File: config.mk
export PLATFORM = asap7
export DESIGN_NAME = lcd_status_writer
export DESIGN_NICKNAME = d
export VERILOG_FILES = /design/src/rtl/lcd_status_pkg.sv /design/src/rtl/lcd_byte_writer.sv /design/src/rtl/lcd_status_writer.sv
export SDC_FILE = /design/constraint.sdc
export NUM_CORES = 1
export LEC_CHECK = 0
export ABC_CLOCK_PERIOD_IN_PS = 522
export BUFFER_PORTS_ARGS = -buffer_cell BUFx2_ASAP7_75t_R
export CAP_MARGIN = 20
export CORE_MARGIN = 2
export CORE_UTILIZATION = 40
export CORNER = BC
export CTS_BUF_LIST = BUFx2_ASAP7_75t_R BUFx4_ASAP7_75t_R BUFx8_ASAP7_75t_R
export CTS_CLUSTER_SIZE = 12
export DETAILED_ROUTE_END_ITERATION = 6
export PLACE_DENSITY = 0.6
export SKIP_LAST_GASP = 1
export SYNTH_ARGS = -nofsm -noshare
export SYNTH_HDL_FRONTEND = slang
export SYNTH_SLANG_ARGS = --single-unit
File: constraint.sdc
# times in ps, capacitances in fF
create_clock -name iCLK -period 522 [get_ports iCLK]
set_input_delay 104.4 -clock iCLK [delete_from_list [all_inputs] [get_ports iCLK]]
set_output_delay 104.4 -clock iCLK [all_outputs]
set_load 1 [all_outputs]
File: src/rtl/lcd_status_pkg.sv
// rtl/lcd_status_pkg.sv - shared encodings, LCD command bytes and status-line character lookup
package lcd_status_pkg;

  typedef enum logic [1:0] {
    ST_PARADO   = 2'd0,
    ST_SUBINDO  = 2'd1,
    ST_DESCENDO = 2'd2,
    ST_INVALID  = 2'd3
  } lift_state_e;

  typedef enum logic [2:0] {
    S_POWERUP,
    S_INIT,
    S_IDLE,
    S_HOME,
    S_LINE
  } fsm_e;

  typedef enum logic [1:0] {
    P_IDLE,
    P_SETUP,
    P_EN,
    P_WAIT
  } wr_phase_e;

  localparam logic [7:0] FUNC_SET = 8'h38;
  localparam logic [7:0] DISP_ON  = 8'h0C;
  localparam logic [7:0] CLEAR    = 8'h01;
  localparam logic [7:0] ENTRY    = 8'h06;
  localparam logic [7:0] HOME_L1  = 8'h80;

  function automatic logic [7:0] init_cmd(input logic [1:0] idx);
    logic [7:0] cmd;
    case (idx)
      2'd0:    cmd = FUNC_SET;
      2'd1:    cmd = DISP_ON;
      2'd2:    cmd = CLEAR;
      default: cmd = ENTRY;
    endcase
    return cmd;
  endfunction

  // Chars 0-7 are picked out of the 8-char state name by shifting; the rest is fixed text.
  function automatic logic [7:0] char_at(input logic [1:0] st, input logic [3:0] fl,
                                         input logic [3:0] idx);
    logic [63:0] name;
    logic [63:0] sel;
    logic [7:0]  ch;
    case (st)
      ST_PARADO:   name = "PARADO  ";
      ST_SUBINDO:  name = "SUBINDO ";
      ST_DESCENDO: name = "DESCENDO";
      default:     name = "--------";
    endcase
    sel = name >> {~idx[2:0], 3'b000};
    case (idx)
      4'd8:    ch = "A";
      4'd9:    ch = "N";
      4'd10:   ch = "D";
      4'd11:   ch = "A";
      4'd12:   ch = "R";
      4'd13:   ch = " ";
      4'd14:   ch = (fl <= 4'd8) ? (8'h30 + {4'h0, fl}) : "?";
      4'd15:   ch = " ";
      default: ch = sel[7:0];
    endcase
    return ch;
  endfunction

endpackage

File: src/rtl/lcd_byte_writer.sv
// rtl/lcd_byte_writer.sv - one HD44780 byte transfer: setup, EN pulse, post-EN wait
module lcd_byte_writer
  import lcd_status_pkg::*;
#(
  parameter int EN_CYCLES    = 16,
  parameter int STEP_CYCLES  = 2500,
  parameter int CLEAR_CYCLES = 100000,
  parameter int CNT_W        = 17
) (
  input  logic       i_clk,
  input  logic       i_rst,
  input  logic       i_start,
  input  logic [7:0] i_byte,
  input  logic       i_rs,
  input  logic       i_long_wait,
  output logic       o_done,
  output logic [7:0] o_data,
  output logic       o_rs,
  output logic       o_en
);

  localparam logic [CNT_W-1:0] EN_LAST    = CNT_W'(EN_CYCLES - 1);
  localparam logic [CNT_W-1:0] STEP_LAST  = CNT_W'(STEP_CYCLES - 1);
  localparam logic [CNT_W-1:0] CLEAR_LAST = CNT_W'(CLEAR_CYCLES - 1);

  wr_phase_e        r_phase;
  logic [CNT_W-1:0] r_cnt;
  logic             r_long;
  logic [CNT_W-1:0] w_wait_last;
  logic             w_ready;

  assign w_wait_last = r_long ? CLEAR_LAST : STEP_LAST;
  assign o_done      = (r_phase == P_WAIT) && (r_cnt == w_wait_last);
  // Accepting on the final wait cycle lets bytes run back to back with no bubble.
  assign w_ready     = (r_phase == P_IDLE) || o_done;

  always_ff @(posedge i_clk or posedge i_rst) begin
    if (i_rst) begin
      r_phase <= P_IDLE;
      r_cnt   <= '0;
      r_long  <= 1'b0;
      o_data  <= 8'h00;
      o_rs    <= 1'b0;
      o_en    <= 1'b0;
    end else if (i_start && w_ready) begin
      o_data  <= i_byte;
      o_rs    <= i_rs;
      r_long  <= i_long_wait;
      r_phase <= P_SETUP;
      r_cnt   <= '0;
    end else begin
      case (r_phase)
        P_SETUP: begin
          r_phase <= P_EN;
          o_en    <= 1'b1;
          r_cnt   <= '0;
        end
        P_EN: begin
          if (r_cnt == EN_LAST) begin
            r_phase <= P_WAIT;
            o_en    <= 1'b0;
            r_cnt   <= '0;
          end else begin
            r_cnt <= r_cnt + 1'b1;
          end
        end
        P_WAIT: begin
          if (o_done) r_phase <= P_IDLE;
          else        r_cnt   <= r_cnt + 1'b1;
        end
        default: ;
      endcase
    end
  end

endmodule

File: src/rtl/lcd_status_writer.sv
// rtl/lcd_status_writer.sv - LCD init sequencer and lift status line renderer
module lcd_status_writer
  import lcd_status_pkg::*;
#(
  parameter int INIT_CYCLES  = 750000,
  parameter int EN_CYCLES    = 16,
  parameter int STEP_CYCLES  = 2500,
  parameter int CLEAR_CYCLES = 100000
) (
  input  logic       iCLK,
  input  logic       iRST,
  input  logic [1:0] iState,
  input  logic [3:0] iFloor,
  input  logic       iUpdate,
  output logic       oBusy,
  output logic [7:0] LCD_DATA,
  output logic       LCD_RS,
  output logic       LCD_RW,
  output logic       LCD_EN
);

  localparam int MAX_WAIT = (INIT_CYCLES > CLEAR_CYCLES) ? INIT_CYCLES : CLEAR_CYCLES;
  localparam int CNT_W    = $clog2(MAX_WAIT + 1);
  localparam logic [CNT_W-1:0] INIT_LAST = CNT_W'(INIT_CYCLES - 1);

  fsm_e             r_state;
  logic [CNT_W-1:0] r_pwr_cnt;
  logic [3:0]       r_idx;
  logic [1:0]       r_snap_state;
  logic [3:0]       r_snap_floor;
  logic             r_pending;
  logic [1:0]       r_disp_state;
  logic [3:0]       r_disp_floor;
  logic             r_busy;

  fsm_e       w_next;
  logic       w_start;
  logic [7:0] w_byte;
  logic       w_rs;
  logic       w_long;
  logic       w_go_home;
  logic       w_done;

  // The next byte is chosen during the current byte's last wait cycle.
  always_comb begin
    w_next    = r_state;
    w_start   = 1'b0;
    w_byte    = 8'h00;
    w_rs      = 1'b0;
    w_go_home = 1'b0;
    case (r_state)
      S_POWERUP: begin
        if (r_pwr_cnt == INIT_LAST) begin
          w_start = 1'b1;
          w_byte  = FUNC_SET;
          w_next  = S_INIT;
        end
      end
      S_INIT: begin
        if (w_done) begin
          if (r_idx != 4'd3) begin
            w_start = 1'b1;
            w_byte  = init_cmd(r_idx[1:0] + 2'd1);
          end else if (r_pending) begin
            w_go_home = 1'b1;
          end else begin
            w_next = S_IDLE;
          end
        end
      end
      S_IDLE: begin
        if (r_pending) w_go_home = 1'b1;
      end
      S_HOME: begin
        if (w_done) begin
          w_start = 1'b1;
          w_rs    = 1'b1;
          w_byte  = char_at(r_disp_state, r_disp_floor, 4'd0);
          w_next  = S_LINE;
        end
      end
      S_LINE: begin
        if (w_done) begin
          if (r_idx != 4'd15) begin
            w_start = 1'b1;
            w_rs    = 1'b1;
            w_byte  = char_at(r_disp_state, r_disp_floor, r_idx + 4'd1);
          end else if (r_pending) begin
            w_go_home = 1'b1;
          end else begin
            w_next = S_IDLE;
          end
        end
      end
      default: w_next = S_POWERUP;
    endcase
    if (w_go_home) begin
      w_start = 1'b1;
      w_byte  = HOME_L1;
      w_rs    = 1'b0;
      w_next  = S_HOME;
    end
    w_long = !w_rs && (w_byte == CLEAR);
  end

  always_ff @(posedge iCLK or posedge iRST) begin
    if (iRST) begin
      r_state      <= S_POWERUP;
      r_pwr_cnt    <= '0;
      r_idx        <= 4'd0;
      r_snap_state <= 2'd0;
      r_snap_floor <= 4'd0;
      r_pending    <= 1'b1;
      r_disp_state <= 2'd0;
      r_disp_floor <= 4'd0;
      r_busy       <= 1'b1;
    end else begin
      r_state <= w_next;
      r_busy  <= (w_next != S_IDLE);
      if (r_state == S_POWERUP && r_pwr_cnt != INIT_LAST) r_pwr_cnt <= r_pwr_cnt + 1'b1;
      if (r_state == S_POWERUP || r_state == S_HOME) r_idx <= 4'd0;
      else if (w_start && !w_go_home)                r_idx <= r_idx + 4'd1;
      // A fresh update wins over the clear on HOME entry, so it still gets its own line.
      if (iUpdate) begin
        r_snap_state <= iState;
        r_snap_floor <= iFloor;
        r_pending    <= 1'b1;
      end else if (w_go_home) begin
        r_pending <= 1'b0;
      end
      if (w_go_home) begin
        r_disp_state <= r_snap_state;
        r_disp_floor <= r_snap_floor;
      end
    end
  end

  lcd_byte_writer #(
    .EN_CYCLES   (EN_CYCLES),
    .STEP_CYCLES (STEP_CYCLES),
    .CLEAR_CYCLES(CLEAR_CYCLES),
    .CNT_W       (CNT_W)
  ) u_byte (
    .i_clk      (iCLK),
    .i_rst      (iRST),
    .i_start    (w_start),
    .i_byte     (w_byte),
    .i_rs       (w_rs),
    .i_long_wait(w_long),
    .o_done     (w_done),
    .o_data     (LCD_DATA),
    .o_rs       (LCD_RS),
    .o_en       (LCD_EN)
  );

  assign oBusy  = r_busy;
  assign LCD_RW = 1'b0;

endmodule

==> reports/summary.md, run 1 <==
The flow ran to the end, and the final reports show no timing, DRC or antenna violations. The routed design could run at a clock period as short as 356 ps. For the detailed-routing iteration count for the pre-antenna-repair pass, the log shows 3.

The number of antenna repair diodes is 0. The global route total overflow is 0, and the leakage dissipation is 38.9 nW. The critical-path maximum fanout was 23. Walking the worst path, the cells encountered are OR4x1, AND4x1, AOI211x1, OA33x2, AO21x1, OA211x2, NOR2x2. From bottom edge to top edge, the die measures 17.3 um. The number of buffers and inverters on the critical path is 0. On the critical path, the stage with the largest delay is an instance of DFFASRHQNx1_ASAP7_75t_R. The total length of routed wires was 1330 um; the per-instance average area after synthesis was 0.143 sq um. The vias after detailed routing was 4,832; the count of maximum capacitance violations was 0.

Measured in cells, the most critical reg-to-reg path has a length of 7. TritonCTS built the clock tree. From synthesis to final layout, the design area changed by 8.22%. The total of warnings raised by yosys was 1. The worst hold path begins at r_snap_floor[1].

The most frequent cell after synthesis is DFFASRHQNx1_ASAP7_75t_R. The number of gates resized after CTS was 0. The worst hold path depth was 1; the number of buffers added to fix hold violations after cts was 0. The fraction of final layout cells with drive strength greater than 1 works out to 29.1%. Once the floorplan was initialized, standard cells occupied 41.3% of the core. The routed wire length on M3 was 651 um. The fraction of post-synthesis cell area in the top cell type by area is 39.7%. The kind of cell with the highest combined delay along the critical path is compound AO/OA/AOI/OAI gates. The logs give 574 for the final layout net count and 954 um for the placed wire-length estimate. The synthesized design spends more area on one cell type than any other, namely DFFASRHQNx1_ASAP7_75t_R. The tools report the via count of the first global-routing pass as 4,235. The worst setup path is captured at a flop. Pin placement for this block handled 21 I/O pins.

The startpoint identified for the worst register-to-register timing path is r_idx[1]. Dividing total power by cell area gives a power density of 3730 mW/mm^2. The logs give 2.81 GHz for the maximum clock frequency and 0 for the residual DRC count. The final weighted congestion in routability-driven placement was 0.564. The chip width works out to 17.3 um. The most used flip-flop cell after synthesis is DFFASRHQNx1_ASAP7_75t_R. Final hold violation count: 0. The final clock period utilization by the worst path was 68.2%; the remaining antenna violation count after routing was 0. Counting the buffers created by CTS gives 9.

Summed over all failing endpoints, the final setup total negative slack is 0 ps. After synthesis, the share of flip-flops with an asynchronous set or reset is 100%. In the synthesized netlist, the cells that appear most often are DFFASRHQNx1_ASAP7_75t_R, INVx1_ASAP7_75t_R, NAND2x1_ASAP7_75t_R. STA classifies the critical path startpoint as a flop. The mapped netlist covers 70.7 sq um.

The die covers 299 sq um. For this run, the register share of the synthesized area comes to 39.7%. The tightest min-delay check is of the flop to flop type. The total count of max-transition violations in the final report was 0; the all-layer global routing usage was 5.39%. The tree is rooted in a BUFx4_ASAP7_75t_R. Setup repair after global routing left no endpoint under its margin.

Counting every instance in the synthesized netlist gives 496. The design draws 0.286 mW. By area the synthesized netlist is led by DFFASRHQNx1_ASAP7_75t_R, NAND2x1_ASAP7_75t_R, OAI21x1_ASAP7_75t_R, OA21x2_ASAP7_75t_R, OR3x1_ASAP7_75t_R.

In this run the worst setup path begins at r_idx[1]. The H-tree generated during clock tree synthesis spans 3 levels. The critical path crosses 7 cells after its start point.

The largest stage delay on the critical path is 96 ps, and the total area of multi-input combinational cells is 37.2 sq um. The finished cells cover 76.6 sq um. Across the VDD grid, the largest voltage drop is 0.00110 V.

The wire length of the first global-routing pass is 2150 um. Number of DRC markers in iteration 0: 138. The filler cells instantiated in the layout total 891.

Register area: 28.1 sq um. The data required time at the worst endpoint is 556 ps, and the clock tree buffer depth is 2. The routed design uses 115 um of M4 wire. Number of clock sinks: 74.

The run gives 50 as the maximum number of pins on one net before global-route repair. For the count of cell types in the netlist, the log shows 50. The logs give 171 sq um for the core area and 0 for the post-CTS setup-driven buffer insertion count. The total number of placement rows was 48; the arrival time of data at the critical path endpoint was 390 ps.

The routed wirelength normalized by instance count is 1.99 um, and the instance area at placement is 74.9 sq um. The actual slew at the worst max-slew pin was 183 ps. The start-to-end type of the worst setup path is flop to flop. The number of flip-flops and latches in the synthesized netlist is 74. Setup violations remaining at the end of the flow were counted as 0. The run gives 39.3 ps as the worst hold slack. For the clock skew, the log shows 2.97 ps. The clock reaches the later pin of the worst-skew pair after 48 ps. The tools report the relative slew slack as 42.7%. For this block, wires on M2 add up to 535 um. The post-detailed-route via-to-cell ratio is 7.26, and the clock slew at the register clock pins of the worst setup and hold paths is 18 ps. Buffers placed on the I/O ports in this run total 19.
-- report_power, final --
| group | switching, mW | internal [mW] | leakage [nW] | total (mW) |
|---|---|---|---|---|
| Sequential | 0.00175 | 0.126 | 7.65 | 0.128 |
| Clock | 0.0785 | 0.0648 | 1.24 | 0.143 |
| Combinational | 0.0112 | 0.00318 | 30.0 | 0.0144 |
| Total | 0.0914 | 0.194 | 38.9 | 0.286 |
-- metal layers --
| layer | global-route usage, % | part of all wire [%] |
|---|---|---|
| M2 | 13.1 | 40 |
| M3 | 10.1 | 49 |
| M4 | 1.56 | 8.7 |
| M5 | 1.47 | 2.0 |
| M6 | 0 | 0 |
| M7 | 0 | 0 |
-- kinds of logic (layout without fill, tap and decap cells) --
logic type	Yosys count	after routing	share of synthesized area (%)
AO/OA/AOI/OAI	140	140	24.1
XOR/XNOR	20	20	4.53
buffers and inverters	82	83	7.67
adder cells (fa/ha/maj)	1	1	0.185
other	2	75	0.124
flip-flops	74	74	39.7
AND/OR/NAND/NOR	177	177	23.7
-- layout by cell type, fill, tap and decap left out, drive strengths merged, types with 4 or more instances in the layout --
master / count
INV: 50
NAND2: 35
OR3: 28
BUF: 33
OA31: 4
AND3: 16
AO21: 24
NOR2: 25
XOR2: 10
DFFASRHQN: 74
OAI21: 24
AND4: 8
AO22: 5
OA21: 26
OR2: 16
OA211: 18
TIEHI: 74
OR4: 15
AOI21: 9
AND2: 22
AND5: 5
AO32: 8
XNOR2: 10
-- state kept, by name, summed over array words and instances (netlist names) --
name            count
r_disp_floor        4
r_pending           1
r_state             3
u_byte.r_long       1
u_byte.o_data       8
oBusy               1
u_byte.o_rs         1
u_byte.r_cnt       20
r_pwr_cnt          20
r_snap_floor        4
u_byte.r_phase      2
u_byte.o_en         1
r_disp_state        2
r_idx               4
r_snap_state        2
-- through the flow --
step	cells	setup WS, ps	util [%]
6_report	666	166	44.7
5_1_grt	666	157	44.7
4_1_cts	666	168	44.7
3_5_place_dp	650	173	43.7
3_3_place_gp	650	177	43.7
2_1_floorplan	569	222	-
-- worst paths after layout --
path | endpoint | slack, ps
worst min register to register | r_disp_floor[1] | 39
worst max register to register | u_byte.r_phase[0] | 166
worst max-delay path | u_byte.r_phase[0] | 166
min in group asynchronous | u_byte.r_cnt[12] | 83
worst min-delay path | r_disp_floor[1] | 39
max in group asynchronous | u_byte.o_data[5] | 347
-- area by class of cell --
type	instances	area share (%)
Sequential cell	74	36.6
Tie cell	75	4.28
Multi-Input combinational cell	338	48.6
Timing Repair Buffer	21	2.04
Clock inverter	4	0.400
Clock buffer	12	1.75
Inverter	46	2.67
Tap cell	96	3.66
-- worst register-to-register path: cells and delay by family, from the launching register on --
kind	cells	stage delay [ps]
AO/OA/AOI/OAI	4	173
flip-flops	1	96
AND/OR/NAND/NOR	3	73
Note: power is estimated with default switching activity, not from simulation.
==> run 2, diff against run 1 <==
- ABC_AREA: unset -> 1
- ABC_CLOCK_PERIOD_IN_PS: 522 -> 350
- clock period: 522 -> 350 ps (I/O delays scaled with it)
==> run 2 against run 1 <==
Effect of this change:
- first-iteration DRC count fell by 22%
- routed wire length rose by 7.2%
- clock skew rose by 0.67 ps
- critical endpoint is now u_byte.r_cnt[11]
==> reports/summary.md, run 2 <==
The switching power is 0.134 mW (was 0.0914 mW). The relative contribution of combinational cells to total power is 5.3% (was 5.0%), and the vias after detailed routing is 5,127 (was 4,832). The chip width is 18.0 um (was 17.3 um), and the count of cell types in the netlist is 39 (was 50). The clock power share is 47.2% (was 50.2%). The count of input and output buffers was 19 (unchanged); the register area was 28.1 sq um (unchanged). The capturing element type of the critical path was a flop (unchanged). The run gives 43.8 ps (was 166 ps) as the post-layout worst setup margin. The count of maximum capacitance violations is 0 (unchanged).

Synth area leaders: DFFASRHQNx1_ASAP7_75t_R, NAND2x1_ASAP7_75t_R, NOR2x1_ASAP7_75t_R, XOR2x2_ASAP7_75t_R, AO21x1_ASAP7_75t_R (was DFFASRHQNx1_ASAP7_75t_R, NAND2x1_ASAP7_75t_R, OAI21x1_ASAP7_75t_R, OA21x2_ASAP7_75t_R, OR3x1_ASAP7_75t_R). The global route total overflow was 0 (unchanged); the number of DRC markers in iteration 0 was 107 (was 138). Setup TNS: 0 ps (unchanged). The clock period minus final worst setup slack was 306 ps (was 356 ps); the detailed-routing iteration count for the pre-antenna-repair pass was 3 (unchanged). The number of antenna repair diodes was 0 (unchanged); the core area was 192 sq um (was 171 sq um). The wire length of the first global-routing pass is 2370 um (was 2150 um), and the remaining antenna violation count after routing is 0 (unchanged). For the final hold violation count, the log shows 0 (unchanged).

TritonCTS built the clock tree. The critical-path maximum fanout came out at 15 (was 23). Top post-synthesis cells by count: INVx1_ASAP7_75t_R, NAND2x1_ASAP7_75t_R, DFFASRHQNx1_ASAP7_75t_R (was DFFASRHQNx1_ASAP7_75t_R, INVx1_ASAP7_75t_R, NAND2x1_ASAP7_75t_R).

The post-detailed-route via-to-cell ratio works out to 6.43 (was 7.26). For the residual DRC count, the log shows 0 (unchanged). The post-CTS setup-driven buffer insertion count was 0 (unchanged); the routed wirelength normalized by instance count was 1.79 um (was 1.99 um).

The number of filler instances in the final layout was 1,009 (was 891). The total length of routed wires came out at 1420 um (was 1330 um). The run finished with clean final reports. For the all-layer global routing usage, the log shows 5.52% (was 5.39%).

Most frequent cells in the layout: NAND2x1_ASAP7_75t_R, INVx1_ASAP7_75t_R, DFFASRHQNx1_ASAP7_75t_R, TIEHIx1_ASAP7_75t_R, NOR2x1_ASAP7_75t_R (was DFFASRHQNx1_ASAP7_75t_R, TIEHIx1_ASAP7_75t_R, INVx1_ASAP7_75t_R, NAND2x1_ASAP7_75t_R, OR3x1_ASAP7_75t_R). The run gives 21 (unchanged) as the number of I/O pins. Power per cell area: 4600 mW/mm^2 (was 3730 mW/mm^2). The start-to-end type of the worst setup path was flop to flop (unchanged). The total internal power was 0.264 mW (was 0.194 mW).

The relative slew slack was 50.5% (was 42.7%); the routed length on M2 was 611 um (was 535 um). The fraction of final layout cells with drive strength greater than 1 works out to 19.6% (was 29.1%). Setup repair after global routing left no endpoint under its margin. The run gives 4,816 (was 4,235) as the via count of the first global-routing pass. The arrival time of data at the critical path endpoint is 340 ps (was 390 ps), and the fraction of post-synthesis cell area in the top cell type by area is 35.6% (was 39.7%). For the routed wire length on M4, the log shows 91 um (was 115 um). The run gives 0.00216 V (was 0.00110 V) as the worst IR drop on VDD. The worst hold-check path type is primary input to flop (was flop to flop).

The tools report the synthesized area as 78.7 sq um (was 70.7 sq um). The maximum number of pins on one net before global-route repair came out at 43 (was 50). The most frequently used flop master after synthesis was DFFASRHQNx1_ASAP7_75t_R (unchanged). The root buffer cell is BUFx4_ASAP7_75t_R (unchanged). The tools report the data required time at the worst endpoint as 384 ps (was 556 ps).

Cell taking the most area after synthesis: DFFASRHQNx1_ASAP7_75t_R (unchanged). The area enclosed by the die boundary is 325 sq um (was 299 sq um), and the proportion of register bits with asynchronous set or reset after synthesis is 100% (unchanged). The number of flip-flops and latches in the synthesized netlist came out at 74 (unchanged).

The share of synthesized area occupied by flip-flops and latches is 35.6% (was 39.7%). The share of total power in sequential cells came out at 47.5% (was 44.8%). For the maximum clock frequency, the log shows 3.27 GHz (was 2.81 GHz).

Leaving out fill and tap cells, the most frequent cell in the layout is NAND2x1_ASAP7_75t_R. The tools report the total of warnings raised by yosys as 1 (unchanged). The number of buffers added by the clock tree synthesis step is 9 (unchanged), and the initial cell density of the core is 41.0% (was 41.3%). Top Registers: r_pwr_cnt (20), u_byte.r_cnt (20), u_byte.o_data (8) (unchanged).

The relative area change from synthesis to final layout is 9.76% (was 8.22%). The actual slew at the worst max-slew pin is 158 ps (was 183 ps), and the total area of multi-input combinational cells is 44.7 sq um (was 37.2 sq um). The final clock period utilization by the worst path is 87.5% (was 68.2%), and the net switching share of the total power is 33.6% (was 32.0%). The total number of placement rows is 51 (was 48), and the per-instance average area after synthesis is 0.131 sq um (was 0.143 sq um).

The clock slew at the register clock pins of the worst setup and hold paths was 18 ps (about the same). The tools report the number of buffers added to fix hold violations after cts as 0 (unchanged). The tools report the number of instances resized during post-cts repair as 0 (unchanged). The number of failing setup endpoints in the final timing report came out at 0 (unchanged).

For the minimum setup slack after placement, the log shows 50.8 ps (was 173 ps). The logs give 3 (unchanged) for the maximum level of the CTS H-tree and 2 (unchanged) for the clock tree buffer depth. Chip height: 18.0 um (was 17.3 um). The tools report the kind of start point of the critical path as a flop (unchanged).

Clock latency on the worst-skew pair: 48 ps (about the same). The clock skew came out at 3.63 ps (was 2.97 ps). The leakage dissipation is 45.3 nW (was 38.9 nW). The final weighted congestion in routability-driven placement was 0.541 (was 0.564); the synthesized netlist cell count was 600 (was 496). The tools report the final layout net count as 700 (was 574).

The run gives 0 (unchanged) as the total count of max-transition violations in the final report. The logs give 703 um (was 651 um) for the routed wire length on M3 and 1120 um (was 954 um) for the placed wire-length estimate. Number of clock sinks: 74 (unchanged).
-- run 2: cell types whose count changed in the layout (fill, tap and decap cells not counted), moves of 16 or more --
cell / before / now
OA211x2_ASAP7_75t_R: 18 / 2
OR3x1_ASAP7_75t_R: 28 / 2
AOI21x1_ASAP7_75t_R: 9 / 27
INVx1_ASAP7_75t_R: 44 / 76
NOR2x1_ASAP7_75t_R: 24 / 69
NAND2x1_ASAP7_75t_R: 32 / 77
AO21x1_ASAP7_75t_R: 23 / 42
XOR2x2_ASAP7_75t_R: 10 / 26
OA21x2_ASAP7_75t_R: 26 / 9
-- run 2: logic make-up (layout without fill, tap and decap cells) --
group	count (synthesis)	count (layout)	share of synthesized area, %
simple gates	264	264	33.3
compound gates	125	125	17.4
buf+inv	105	127	7.43
flops	74	74	35.6
xor+xnor	30	30	6.11
other cells	2	75	0.111
-- run 2: through the flow --
| stage | hold WS (ps) | power, mW | util [%] | cell area, sq um | cells |
|---|---|---|---|---|---|
| 2_1_floorplan | 36.9 | 0.211 | - | 81.9 | 673 |
| 3_3_place_gp | 38.0 | 0.215 | 44.3 | 85.0 | 782 |
| 3_5_place_dp | 38.4 | 0.215 | 44.3 | 85.0 | 782 |
| 4_1_cts | 30.1 | 0.403 | 45.0 | 86.4 | 797 |
| 5_1_grt | 28.6 | 0.414 | 45.0 | 86.4 | 797 |
| 6_report | 32.6 | 0.397 | 45.0 | 86.4 | 797 |
-- run 2: final timing paths --
check | depth (start not counted) | startpoint | slack [ps] | end
worst min-delay path | 2 | iFloor[1] | 33 | r_snap_floor[1]
worst max-delay path | 11 | u_byte.r_cnt[9] | 44 | u_byte.r_cnt[11]
min in group asynchronous | 2 | iRST | 49 | r_pwr_cnt[17]
worst max register to register | 11 | u_byte.r_cnt[9] | 44 | u_byte.r_cnt[11]
max in group asynchronous | 3 | iRST | 235 | u_byte.o_data[2]
worst min register to register | 1 | u_byte.o_data[1] | 38 | u_byte.o_data[1]
-- run 2: power by group through the flow --
stage	clock network [mW]	registers, mW	logic (mW)
detailed placement	0	0.194	0.0208
CTS	0.194	0.189	0.0208
floorplan	0	0.194	0.0167
global placement	0	0.194	0.0207
finish	0.188	0.189	0.0210
global route	0.202	0.189	0.0228
-- run 2: worst max-delay path, cell delays in order, from the launching register on --
cell,delay (ps)
DFFASRHQNx1_ASAP7_75t_R,61
INVx2_ASAP7_75t_R,23
OAI21x1_ASAP7_75t_R,11
NOR2x1_ASAP7_75t_R,13
NOR2x2_ASAP7_75t_R,14
NOR3x2_ASAP7_75t_R,19
OAI21x1_ASAP7_75t_R,15
NAND2x2_ASAP7_75t_R,31
NOR2x2_ASAP7_75t_R,22
NAND2x2_ASAP7_75t_R,33
INVx3_ASAP7_75t_R,24
OAI21x1_ASAP7_75t_R,14
-- run 2: per-layer routing --
layer	GRT usage [%]	vias up	part of all wire (%)
M7	0	-	0
M6	0	0	0
M5	0.903	0	1.1
M4	1.77	13	6.4
M3	11.0	190	49
M2	13.2	2871	43
M1	-	2053	-
-- run 2: final cells by class --
type / count / area share (%)
clock inverters: 5 / 0.439
repair buffers: 25 / 2.28
clock buffers: 10 / 1.15
well taps: 102 / 3.44
flip-flops and latches: 74 / 32.5
multi-input cells: 419 / 51.8
inverters: 87 / 4.66
tie cells: 75 / 3.80
